File: src/rtl/singleport_1rw_arb.sv
// ---------------------------------------------------------------------------
// singleport_1rw_arb
//
// Two-requester arbiter in front of a single-port 1RW synchronous RAM.
// Each cycle at most one of ports A/B is granted. A single priority bit
// decides ties and flips to the loser after every grant. Under continuous
// dual request the grants therefore alternate A,B,A,B.
// The granted access goes straight to the RAM in the same cycle. A granted
// read returns its data (ram_dout) one cycle later, flagged by that port's
// rvalid.
//
// Ports
//   clk, rst_n                 clock, asynchronous active-low reset
//   a_req/a_we/a_addr/a_wdata  port A request (held until a_gnt)
//   a_gnt                      port A accepted this cycle (combinational)
//   a_rvalid/a_rdata           port A read data, one cycle after the grant
//   b_*                        identical set for port B
//   ram_en/ram_we              RAM enable / write enable (grant cycles only)
//   ram_addr/ram_di            RAM address / write data, held when idle
//   ram_dout                   RAM read data, 1-cycle latency
// ---------------------------------------------------------------------------
module singleport_1rw_arb #(
  parameter int AW = 10,
  parameter int DW = 16
) (
  input  logic          clk,
  input  logic          rst_n,
  // port A
  input  logic          a_req,
  input  logic          a_we,
  input  logic [AW-1:0] a_addr,
  input  logic [DW-1:0] a_wdata,
  output logic          a_gnt,
  output logic          a_rvalid,
  output logic [DW-1:0] a_rdata,
  // port B
  input  logic          b_req,
  input  logic          b_we,
  input  logic [AW-1:0] b_addr,
  input  logic [DW-1:0] b_wdata,
  output logic          b_gnt,
  output logic          b_rvalid,
  output logic [DW-1:0] b_rdata,
  // RAM side
  output logic          ram_en,
  output logic          ram_we,
  output logic [AW-1:0] ram_addr,
  output logic [DW-1:0] ram_di,
  input  logic [DW-1:0] ram_dout
);

  typedef enum logic {
    PRIO_A = 1'b0,
    PRIO_B = 1'b1
  } prio_e;

  prio_e         prio;
  logic [AW-1:0] addr_q;
  logic [DW-1:0] di_q;

  // Grants are gated by rst_n so that nothing reaches the RAM while reset
  // is asserted, even with requests pending.
  assign a_gnt = rst_n & a_req & (~b_req | (prio == PRIO_A));
  assign b_gnt = rst_n & b_req & (~a_req | (prio == PRIO_B));

  assign ram_en = a_gnt | b_gnt;

  // The granted port drives the RAM directly. With no grant the last
  // granted address/data are replayed, so the RAM pins stay quiet when idle.
  // NOTE: every output of an always_comb gets a default before any branch;
  // a path that leaves one unassigned infers a latch.
  always_comb begin
    ram_we   = 1'b0;
    ram_addr = addr_q;
    ram_di   = di_q;
    if (a_gnt) begin
      ram_we   = a_we;
      ram_addr = a_addr;
      ram_di   = a_wdata;
    end else if (b_gnt) begin
      ram_we   = b_we;
      ram_addr = b_addr;
      ram_di   = b_wdata;
    end
  end

  // NOTE: sequential state uses non-blocking assignments so that every
  // register samples values from before the edge, whatever the statement
  // order.
  always_ff @(posedge clk or negedge rst_n) begin
    if (!rst_n) begin
      prio     <= PRIO_A;
      addr_q   <= '0;
      di_q     <= '0;
      a_rvalid <= 1'b0;
      b_rvalid <= 1'b0;
    end else begin
      // The loser of this cycle gets priority next cycle. Idle cycles hold.
      if (a_gnt) begin
        prio <= PRIO_B;
      end else if (b_gnt) begin
        prio <= PRIO_A;
      end

      if (ram_en) begin
        addr_q <= ram_addr;
        di_q   <= ram_di;
      end

      // The RAM returns read data one cycle after the enable. Writes never
      // flag rvalid.
      a_rvalid <= a_gnt & ~a_we;
      b_rvalid <= b_gnt & ~b_we;
    end
  end

  // Both ports see the shared RAM output. Each port qualifies it with its
  // own rvalid.
  assign a_rdata = ram_dout;
  assign b_rdata = ram_dout;

endmodule

File: config.mk
export PLATFORM = asap7
export DESIGN_NAME = singleport_1rw_arb
export DESIGN_NICKNAME = d
export VERILOG_FILES = /design/src/rtl/singleport_1rw_arb.sv
export SDC_FILE = /design/constraint.sdc
export NUM_CORES = 1
export LEC_CHECK = 0
export ABC_CLOCK_PERIOD_IN_PS = 420
export BUFFER_PORTS_ARGS = -buffer_cell BUFx2_ASAP7_75t_R
export CORE_ASPECT_RATIO = 1.2
export CORE_MARGIN = 1.5
export CORE_UTILIZATION = 48
export CORNER = TC
export CTS_CLUSTER_SIZE = 28
export DETAILED_ROUTE_END_ITERATION = 7
export PLACE_DENSITY = 0.87
export SETUP_SLACK_MARGIN = 5.0
export SLEW_MARGIN = 20
export SYNTH_ARGS = -nofsm -noshare
export SYNTH_HDL_FRONTEND = slang
export SYNTH_SLANG_ARGS = --single-unit
File: constraint.sdc
# times in ps, capacitances in fF
create_clock -name clk -period 420 [get_ports clk]
set_clock_uncertainty 15 [all_clocks]
set_input_delay 84 -clock clk [delete_from_list [all_inputs] [get_ports clk]]
set_output_delay 84 -clock clk [all_outputs]
set_load 0.5 [all_outputs]
== Word level (Yosys, flattened, before mapping) ==
Cells that the tools add are included.

* Output and inout port bits: 64
* Bits in latches: 0
* Register bits after elaboration: 29
* Memory bits (writable): 0
* Memories kept: 0
* Word-level logic and storage cells: 28
* Bits in read-only memories: 0
* Input bits: 74

* Add/sub/neg operators: 0
* Divide/modulo/power cells: 0
* Mux-type cells: 8
* Shift-type cells: 0
* Eq/ne operators: 0
* Order comparisons: 0
* Multiply operators: 0
* Bitwise logic cells: 14
* Reductions and logical operators: 1

{| class="wikitable"
|+ Operators by type and width
! operator !! count
|-
| two-way mux 16 bit || 2
|-
| two-way mux 10 bit || 2
|-
| bitwise AND 1 bit || 6
|-
| inverter 1 bit || 5
|-
| two-way mux 1 bit || 4
|-
| bitwise OR 1 bit || 3
|-
| nonzero test 2 bit || 1
|}

== Logic depth before layout (Yosys ltp) ==
Gate-level depths: netlist (run 1).

* Depth after elaboration: 5
* Mapped depth: 5
* Depth with buffers taken out: 3

== Worst setup path before layout (run 1) ==
Ideal clock, no wire load.

* Path type: input port to output port
* Start: in rst_n
* End: out ram_addr[0]
* Stages on the path: 4
* Data arrival time: 208.5 ps
* Buffers on the path: 2
* Path slack: 112.5 ps
* Data required time: 321.0 ps
* Cell sequence: OA211x2 BUFx12f BUFx12f AO222x2

* Cells in the longest elaborated chain, start to end: 4
* Elaborated cells on any way between the ends: 6
* Classes of those cells: 2 x mux; 4 x bitwise

{| class="wikitable"
|+ Ends and longest elaborated chain
! element !! RTL line !! text
|-
| from (decl) || 27 || <nowiki>input logic rst_n,</nowiki>
|-
| bitwise AND 1 bit (2 in series) || 64 || <nowiki>assign b_gnt = rst_n & b_req & (~a_req | (prio == PRIO_B));</nowiki>
|-
| two-way mux 10 bit || 80 || <nowiki>end else if (b_gnt) begin</nowiki>
|-
| two-way mux 10 bit * || 76 || <nowiki>if (a_gnt) begin</nowiki>
|-
| to (decl) || 47 || <nowiki>output logic [AW-1:0] ram_addr,</nowiki>
|}

Every way passes the cells marked *; elsewhere a longest branch is shown, timed or not.

== Worst setup path after layout (run 1) ==
* Start: reg prio
* End: out ram_addr[9]

* Cells in the longest elaborated chain, start to end: 4
* Elaborated cells on any way between the ends: 7
* Classes of those cells: 2 x mux; 5 x bitwise

{| class="wikitable"
|+ Ends and longest elaborated chain
! element !! RTL line !! text
|-
| from (decl) || 57 || <nowiki>prio_e prio;</nowiki>
|-
| from (signal assigned) || 92 || <nowiki>prio <= PRIO_A;</nowiki>
|-
| from (signal assigned) || 100 || <nowiki>prio <= PRIO_B;</nowiki>
|-
| from (signal assigned) || 102 || <nowiki>prio <= PRIO_A;</nowiki>
|-
| bitwise OR 1 bit or inverter 1 bit (tied branches) || 64, 63 ||
|-
| bitwise AND 1 bit or bitwise OR 1 bit (tied branches) || 64, 63 ||
|-
| two-way mux 10 bit or bitwise AND 1 bit (tied branches) || 80, 63 ||
|-
| two-way mux 10 bit * || 76 ||
|}

Marks and branches as above.

==> results of run 1 <==
## layout by cell type (no fill, tap or decap), drive strengths merged
master and n:
DFFASRHQN 29, AO22 1, AO222 52, AND2 2, OA21 1, TIEHI 29, BUF 105, INV 34
AO21 1, OA211 2
## final cells by class
class                           instances  area, sq um
Fill cell                             328         22.2
Tie cell                               29         1.27
Timing Repair Buffer                   97         7.19
Multi-Input combinational cell         59         9.83
Tap cell                               60         1.75
Inverter                               34         1.50
Sequential cell                        29         11.0
Clock buffer                            8        0.846
## critical path: stages (launching register included)
cell and delay [ps]:
DFFASRHQNx1 63, INVx1 14, OA211x2 34, BUFx3 37
AO222x2 51, BUFx2 20
## flip-flops by register name, summed over array words and instances (netlist names)
signal    cells
di_q         16
addr_q       10
a_rvalid      1
b_rvalid      1
prio          1
## synth_stat cells
library cell | n | area share (%)
AND2x2 | 2 | 0.64
AO21x1 | 1 | 0.32
AO222x2 | 52 | 33
AO22x1 | 1 | 0.48
BUFx12f | 6 | 5.7
BUFx2 | 37 | 9.8
BUFx3 | 1 | 0.32
BUFx4f | 2 | 0.85
BUFx6f | 3 | 1.6
DFFASRHQNx1 | 29 | 40
INVx1 | 33 | 5.3
INVx2 | 1 | 0.21
OA211x2 | 2 | 0.85
OA21x2 | 1 | 0.37
TIEHIx1 | 1 | 0.16
## routing by layer
layer  vias to the layer above  share of wire (%)
M6                           0                  0
M1                         784                  -
M4                          89                 12
M7                           -                  0
M2                        1115                 33
M3                         183                 44
M5                           9                 10
## path summary, 6_finish.rpt
check,from,endpoint
max reg2reg,prio,addr_q[3]
max in group asynchronous,rst_n,di_q[12]
min,rst_n,di_q[7]
min reg2reg,addr_q[7],addr_q[7]
min in group clk,a_we,a_rvalid
max,prio,ram_addr[9]
## stage by stage
step / std cells / instance area, sq um / setup WS (ps)
global route: 316 / 33.4 / 33.7
global placement: 308 / 32.5 / 65.8
floorplan: 200 / 28.6 / 112
finish: 316 / 33.4 / 45.9
CTS: 316 / 33.4 / 45.6
detailed placement: 308 / 32.5 / 64.5
## cells by family (layout without fill, tap and decap cells)
family / after synthesis / in the layout / synth area share (%)
flip-flops: 29 / 29 / 40.1
AND/OR/NAND/NOR: 2 / 2 / 0.639
other: 1 / 29 / 0.160
buffers and inverters: 83 / 139 / 23.8
AO/OA/AOI/OAI: 57 / 57 / 35.2
## power by group through the flow
stage	clock network (W)	logic, W	registers [W]
finish	0.0000618	0.0000784	0.0000828
global route	0.0000652	0.0000825	0.0000833
CTS	0.0000627	0.0000789	0.0000828
detailed placement	0	0.0000787	0.0000848
global placement	0	0.0000779	0.0000847
floorplan	0	0.0000596	0.0000843
==> key figures, run 1 <==
Synth
  – Synth warnings: 1
  – Seq cells post-synth: 29
  – Syn Std Cell Area: 27.4 sq um
  – Synthesized instance count: 172
  – Synth unique cells: 15
  – Post-synthesis sequential area ratio: 40.1%
  – Syn_area_per_cell: 0.159 sq um

Drt
  – Initial drt markers: 81
  – Routed len/inst: 1.88 um
  – Vias per Instance: 6.90
  – DRC viols: 0
  – DR WL M4: 74 um
  – DR vias: 2180
  – DRT Pass-1 Iters: 4
  – Final ANT Viol Nets: 0
  – Final WL: 595 um
  – Routed wl M3: 263 um
  – M2 WL: 195 um

Run
  – Max Cap Viol: 0

GRT
  – Pin count of the biggest net entering global routing: 29
  – First-pass GRT wire length: 911 um
  – GR Util M4: 3.33%
  – Vias in the first global route: 2058
  – Gr busiest metal: M2
  – M2 GRT Util: 11.9%
  – Grt M3 use: 11.9%
  – Overflow left after global routing: 0
  – GR Util All Layers: 6.33%

Timing
  – Fin crit period: 374 ps
  – Final period util: 89.1%
  – Worst hold slack: 34.1 ps
  – Slew @ Worst Pin: 69.4 ps
  – Unrepaired setup endpoints after global routing: no
  – Final setup fails: 0
  – Highest clock rate: 2670 MHz
  – Final hold viol count: 0
  – Fin Setup TNS: 0 ps
  – Slew HR: 78.3%
  – Pins Over Slew Limit: 0

Setup path
  – Critical Path End Type: output pin
  – CP Data Arrival Time: 275 ps
  – Worst reg-to-reg path cell count: 4
  – Worst R2R Setup Slack: 191 ps
  – Data required time at the worst endpoint: 321 ps
  – Critical path class: reg2out
  – Crit path max fanout: 28
  – Crit path launch type: register

Pwr
  – Combinational Power Share: 35.2%
  – Design Power: 0.000223 W
  – Clock power share: 27.7%
  – P per Cell Area: 6680 mW/mm^2
  – VDD IR-drop max: 1.45 mV
  – Internal power: 0.000159 W
  – Psw: 0.0000639 W
  – Lkg Pwr: 21.0 nW
  – Switch share: 28.6%
  – Flop pwr share: 37.1%

Finish
  – Share of cells above drive strength 1: 63.7%
  – Post-layout util: 60.1%
  – Antenna diodes: 0
  – Nets: 329
  – Synthesis-to-layout area growth: 21.8%

Clock tree
  – Htree depth: 2
  – CTS tree: done
  – Post-CTS setup buffer count: 0
  – Post-CTS resize count: 0
  – Clk slew on worst S/H paths: 28 ps
  – # hold bufs at CTS: 0
  – Root buf cell: BUFx2
  – Cts bufs inserted: 5
  – CTS Buffer Depth: 2
  – Clock Sinks: 29
  – Clock network latency to the later pin of the worst-skew pair: 49 ps

Floorplan
  – DIE AREA: 112 sq um
  – Die X: 9.90 um
  – Core ar.: 55.5 sq um
  – Row count: 30
  – Initial core utilization: 49.3%
  – # IOs: 138
  – Die height: 11.3 um

Min path
  – Worst hold path type: in2async

Placement
  – PortBufs: 89
  – Gpl congestion: 0.512
  – Hpwl dp: 483 um

Outcome
  – Status: finished clean
No activity file was read; power rests on OpenSTA's default activity.
==> run 2: changes to the inputs <==
--- a/config.mk
+++ b/config.mk
@@ -14,6 +14,7 @@
 export CTS_CLUSTER_SIZE = 28
 export DETAILED_ROUTE_END_ITERATION = 7
 export PLACE_DENSITY = 0.87
+export RECOVER_POWER = 100
 export SETUP_SLACK_MARGIN = 5.0
 export SLEW_MARGIN = 20
 export SYNTH_ARGS = -nofsm -noshare
==> run 2 against run 1 <==
Net effect: critical path depth unchanged; non-clock buffer count unchanged; flip-flop and latch count unchanged; register-to-register slack worse by 17 ps.
==> key figures, run 2 (synthesis results as in run 1) <==
Setup path
  – Crit path max fanout: 28 (unchanged)
  – Crit-path most repeated cell: BUFx2
  – Critical path class: reg2out
  – Largest stage delay on the critical path: 64 ps (about the same)
  – Data required time at the worst endpoint: 321 ps (about the same)
  – CP bufs+invs: 3 (unchanged)
  – Critical path's top delay family: compound AO/OA/AOI/OAI gates
  – Crit path cell chain: INVx1 > OA211x2 > BUFx2 > AO222x2 > BUFx2
  – Crit path launch type: register
  – CP Data Arrival Time: 290 ps (+15 ps)
  – Critical Path End Type: output pin
  – Critical Path Slowest Stage Cell: DFFASRHQNx1

Clock tree
  – CTS Buffer Depth: 2 (unchanged)
  – CTS tree: done
  – Post-CTS setup buffer count: 0 (unchanged)
  – # hold bufs at CTS: 0 (unchanged)
  – Root buf cell: BUFx2
  – Htree depth: 2 (unchanged)
  – Clock network latency to the later pin of the worst-skew pair: 49 ps (about the same)
  – Post-CTS resize count: 0 (unchanged)
  – Clock Sinks: 29 (unchanged)
  – Clk slew on worst S/H paths: 28 ps (about the same)
  – Cts bufs inserted: 5 (unchanged)

Finish
  – Most common cell after layout, fill and taps aside: BUFx2
  – Footprint of the multi-input gates: 9.83 sq um (unchanged)
  – Synthesis-to-layout area growth: 21.6%
  – Post-layout util: 59.9% (-0.13 points)
  – Biggest register: di_q
  – Finished Layout Cells: 316 (unchanged)
  – Most frequent cells in the layout: BUFx2 (100), AO222x2 (52), INVx1 (33), DFFASRHQNx1 (29), TIEHIx1 (29)
  – Antenna diodes: 0 (unchanged)
  – Share of cells above drive strength 1: 63.7% (unchanged)
  – FF+latch area: 11.0 sq um (unchanged)
  – Largest register FFs: 16 (unchanged)
  – Fin area: 33.3 sq um (-0.22%)
  – Largest regs: di_q (16), addr_q (10)
  – Nets: 329 (unchanged)
  – # fillers: 329 (+0.30%)

Pwr
  – P per Cell Area: 6690 mW/mm^2 (about the same)
  – Lkg Pwr: 20.8 nW (-0.99%)
  – VDD IR-drop max: 1.43 mV (-1.5%)

Timing
  – Fin Setup TNS: 0 ps (unchanged)
  – Highest clock rate: 2570 MHz (-3.8%)
  – Final period util: 92.6% (+3.5 points)
  – Fin crit period: 389 ps (+14.7 ps)
  – Pins Over Slew Limit: 0 (unchanged)
  – Unrepaired setup endpoints after global routing: no
  – Final setup fails: 0 (unchanged)
  – Final hold viol count: 0 (unchanged)
  – Slew HR: 71.7% (-6.7 points)
  – Slew @ Worst Pin: 90.6 ps (+21.3 ps)

Placement
  – Area after DPL: 32.5 sq um (unchanged)
  – PortBufs: 89 (unchanged)
  – Hpwl dp: 483 um (unchanged)
  – Placed cells: 308 (unchanged)
  – Gpl congestion: 0.512 (unchanged)

Floorplan
  – DIE AREA: 112 sq um (unchanged)
  – Core ar.: 55.5 sq um (unchanged)
  – Die height: 11.3 um (unchanged)
  – Row count: 30 (unchanged)
  – Initial core utilization: 49.3% (unchanged)
  – # IOs: 138 (unchanged)
  – Die X: 9.90 um (unchanged)

GRT
  – Vias in the first global route: 2058 (unchanged)
  – GR Util All Layers: 6.33% (unchanged)
  – Pin count of the biggest net entering global routing: 29 (unchanged)
  – Overflow left after global routing: 0 (unchanged)
  – First-pass GRT wire length: 911 um (unchanged)

Drt
  – Final ANT Viol Nets: 0 (unchanged)
  – DRC viols: 0 (unchanged)
  – M2 WL: 189 um (-3.1%)
  – Final WL: 593 um (-0.34%)
  – Initial drt markers: 84 (+3.7%)
  – DRT Pass-1 Iters: 4 (unchanged)
  – DR vias: 2179 (-0.046%)
  – Vias per Instance: 6.90 (about the same)
  – Routed wl M3: 262 um (-0.38%)
  – DR WL M4: 79 um (+6.8%)
  – Routed len/inst: 1.88 um (-0.34%)

Outcome
  – Status: finished clean

Run
  – Max Cap Viol: 0 (unchanged)

Min path
  – Worst hold path type: in2async
run 2: cell count changes in the layout (fill, tap and decap cells not counted):
| cell | previous run | this run |
|---|---|---|
| BUFx2 | 95 | 100 |
| BUFx3 | 8 | 3 |
run 2: layer usage:
layer  global-route usage, %  vias up
M1                         -      784
M2                      11.9     1095
M3                      11.9      202
M4                      3.33       89
M5                      4.18        9
M6                     0.170        0
M7                         0        -
run 2: path summary, 6_finish.rpt:
check | startpoint | endpoint | slack (ps) | depth (start not counted)
max in group asynchronous | rst_n | di_q[12] | 324 | 2
hold / removal | rst_n | di_q[7] | 40 | 2
setup / recovery | prio | ram_addr[9] | 31 | 5
hold reg to reg | addr_q[7] | addr_q[7] | 58 | 2
setup reg to reg | prio | addr_q[3] | 174 | 4
min in group clk | a_we | a_rvalid | 41 | 3
run 2: final cells by class:
cell class / count / share of cell area, %
Timing Repair Buffer: 97 / 21.4
Multi-Input combinational cell: 59 / 29.5
Tie cell: 29 / 3.81
Inverter: 34 / 4.51
Sequential cell: 29 / 33.0
Clock buffer: 8 / 2.54
Tap cell: 60 / 5.25
run 2: metrics by stage:
step                      total power [W]  setup WS, ps  hold WS (ps)
after global placement           0.000163          65.8          58.5
final                            0.000223          31.2          40.0
after global routing             0.000231          17.8          38.3
after floorplan                  0.000144           112          47.8
after CTS                        0.000224          45.6          33.8
after detailed placement         0.000163          64.5          58.6
run 2: worst register-to-register path, delay by kind of cell (launching register included):
| kind | cells | stage delay (ps) |
|---|---|---|
| compound gates | 2 | 82 |
| buf+inv | 2 | 68 |
| flops | 1 | 65 |
run 2: where the power goes:
part | leakage [nW] | internal [W] | total [W] | switching [W]
Combinational | 14.9 | 0.0000454 | 0.0000781 | 0.0000327
Clock | 1.02 | 0.0000342 | 0.0000618 | 0.0000276
Sequential | 4.91 | 0.0000792 | 0.0000828 | 0.00000356
Total | 20.8 | 0.000159 | 0.000223 | 0.0000638
==> run 3: changes to the inputs <==
--- a/config.mk
+++ b/config.mk
@@ -13,6 +13,7 @@
 export CORNER = TC
 export CTS_CLUSTER_SIZE = 28
 export DETAILED_ROUTE_END_ITERATION = 7
+export MAX_ROUTING_LAYER = M5
 export PLACE_DENSITY = 0.87
 export RECOVER_POWER = 100
 export SETUP_SLACK_MARGIN = 5.0
==> run 3 against run 2 <==
Net effect: sequential share of layout area is 0.087 points lower; die area unchanged; fmax decreased by 0.96%; largest power group unchanged; wire length increased by 0.84%; clock power is 5.7% higher; register-to-register slack lost 4 ps; utilization grew 0.16 points; worst setup slack worse by 3.8 ps; flip-flop and latch count unchanged; sequential power hardly changed; count of clock-buffer cells in the layout is the same; critical path type unchanged.
==> key figures, run 3 (synthesis results as in run 1) <==
Floorplan
  – Row count: 30 (unchanged)
  – # IOs: 138 (unchanged)
  – DIE AREA: 112 sq um (unchanged)
  – Die X: 9.90 um (unchanged)
  – Core ar.: 55.5 sq um (unchanged)
  – Die height: 11.3 um (unchanged)
  – Initial core utilization: 49.3% (unchanged)

Finish
  – Synthesis-to-layout area growth: 21.9%
  – Most frequent cells in the layout: BUFx2 (98), AO222x2 (52), INVx1 (33), DFFASRHQNx1 (29), TIEHIx1 (29)
  – Largest regs: di_q (16), addr_q (10)
  – Nets: 329 (unchanged)
  – Share of cells above drive strength 1: 63.7% (unchanged)
  – Finished Layout Cells: 316 (unchanged)
  – Biggest register: di_q
  – Antenna diodes: 0 (unchanged)
  – Most common cell after layout, fill and taps aside: BUFx2
  – Fin area: 33.4 sq um (+0.26%)
  – # fillers: 314 (-4.6%)
  – Largest register FFs: 16 (unchanged)

GRT
  – Vias in the first global route: 2073 (+0.73%)
  – First-pass GRT wire length: 918 um (+0.77%)
  – Pin count of the biggest net entering global routing: 29 (unchanged)
  – Overflow left after global routing: 0 (unchanged)
  – GR Util All Layers: 8.31% (+2.0 points)

Placement
  – Placed cells: 308 (unchanged)
  – PortBufs: 89 (unchanged)
  – Gpl congestion: 0.568 (+11%)
  – Area after DPL: 32.5 sq um (unchanged)
  – Hpwl dp: 482 um (-0.17%)

Drt
  – Routed len/inst: 1.89 um (+0.84%)
  – Final ANT Viol Nets: 0 (unchanged)
  – Final WL: 598 um (+0.84%)
  – DRC viols: 0 (unchanged)
  – DR vias: 2157 (-1.0%)
  – Initial drt markers: 91 (+8.3%)
  – Vias per Instance: 6.83 (-1.0%)
  – DRT Pass-1 Iters: 4 (unchanged)

Run
  – Max Cap Viol: 0 (unchanged)

Setup path
  – Critical path class: reg2out
  – CP bufs+invs: 3 (unchanged)
  – Crit path cell chain: INVx1 > OA211x2 > BUFx2 > AO222x2 > BUFx2
  – CP Data Arrival Time: 294 ps (+4 ps)
  – Critical path's top delay family: compound AO/OA/AOI/OAI gates
  – Crit path max fanout: 27 (-3.6%)
  – Crit path launch type: register
  – Critical Path End Type: output pin
  – Crit-path most repeated cell: BUFx2
  – Data required time at the worst endpoint: 321 ps (about the same)
  – Critical Path Slowest Stage Cell: DFFASRHQNx1
  – Largest stage delay on the critical path: 66 ps (+2 ps)

Timing
  – Slew @ Worst Pin: 93.9 ps (+3.25 ps)
  – Fin crit period: 393 ps (+3.79 ps)
  – Highest clock rate: 2550 MHz (-0.96%)
  – Pins Over Slew Limit: 0 (unchanged)
  – Final hold viol count: 0 (unchanged)
  – Final setup fails: 0 (unchanged)
  – Final period util: 93.5% (+0.90 points)
  – Fin Setup TNS: 0 ps (unchanged)
  – Worst hold slack: 39.5 ps (-0.538 ps)
  – Slew HR: 70.7% (-1.0 points)
  – Unrepaired setup endpoints after global routing: no

Pwr
  – Lkg Pwr: 21.0 nW (+0.72%)
  – P per Cell Area: 6780 mW/mm^2 (+1.4%)
  – VDD IR-drop max: 1.48 mV (+4.0%)

Clock tree
  – Cts bufs inserted: 5 (unchanged)
  – CTS Buffer Depth: 2 (unchanged)
  – Root buf cell: BUFx2
  – Clock network latency to the later pin of the worst-skew pair: 49 ps (about the same)
  – Post-CTS setup buffer count: 0 (unchanged)
  – Clock Sinks: 29 (unchanged)
  – Htree depth: 2 (unchanged)
  – Post-CTS resize count: 0 (unchanged)
  – # hold bufs at CTS: 0 (unchanged)
  – CTS tree: done
  – Clk slew on worst S/H paths: 28 ps (about the same)

Outcome
  – Status: finished clean

Min path
  – Worst hold path type: in2async
run 3: cell types whose count changed in the layout (fill, tap and decap cells not counted):
| cell | change |
|---|---|
| BUFx8 | +2 |
| BUFx2 | -2 |
| BUFx10 | -1 |
| BUFx3 | +1 |
run 3: stage by stage:
stage | power [W] | utilization, % | worst slack, ps
after detailed placement | 0.000164 | 58.6 | 63.6
after global placement | 0.000163 | 58.6 | 65.8
final | 0.000226 | 60.1 | 27.4
after global routing | 0.000235 | 60.1 | 16.5
after floorplan | 0.000144 | - | 112
after CTS | 0.000228 | 60.2 | 45.1
run 3: final cells by class:
cell class / instances / area [sq um] / share of cell area, %
Clock buffer: 8 / 0.919 / 2.75
Inverter: 34 / 1.50 / 4.50
Multi-Input combinational cell: 59 / 9.83 / 29.4
Sequential cell: 29 / 11.0 / 32.9
Tap cell: 60 / 1.75 / 5.24
Tie cell: 29 / 1.27 / 3.80
Timing Repair Buffer: 97 / 7.13 / 21.4
run 3: worst register-to-register path: cells and delay by family (launching register included):
kind                   cells  stage delay [ps]
flip-flops                 1               67
buffers and inverters      2               68
AO/OA/AOI/OAI              2               82
run 3: layer usage:
metal	part of all wire [%]	wire (um)	GRT usage, %
M7	0	0	-
M6	0	0	-
M3	42	254	11.5
M4	9.9	59	3.33
M5	11	68	4.44
M2	36	215	12.4
run 3: final timing paths:
kind	slack, ps	cells after the start	endpoint	from
worst max-delay path	27	5	ram_addr[2]	prio
min in group clk	42	3	b_rvalid	b_we
worst max register to register	170	4	addr_q[2]	prio
worst min-delay path	39	2	di_q[7]	rst_n
max in group asynchronous	323	2	di_q[13]	rst_n
worst min register to register	58	2	addr_q[4]	addr_q[4]
run 3: report_power, final:
group	switching, W	internal [W]	leakage (nW)	total (W)
clock network	0.0000275	0.0000378	1.13	0.0000653
logic	0.0000328	0.0000454	14.9	0.0000783
registers	0.00000365	0.0000792	4.91	0.0000829
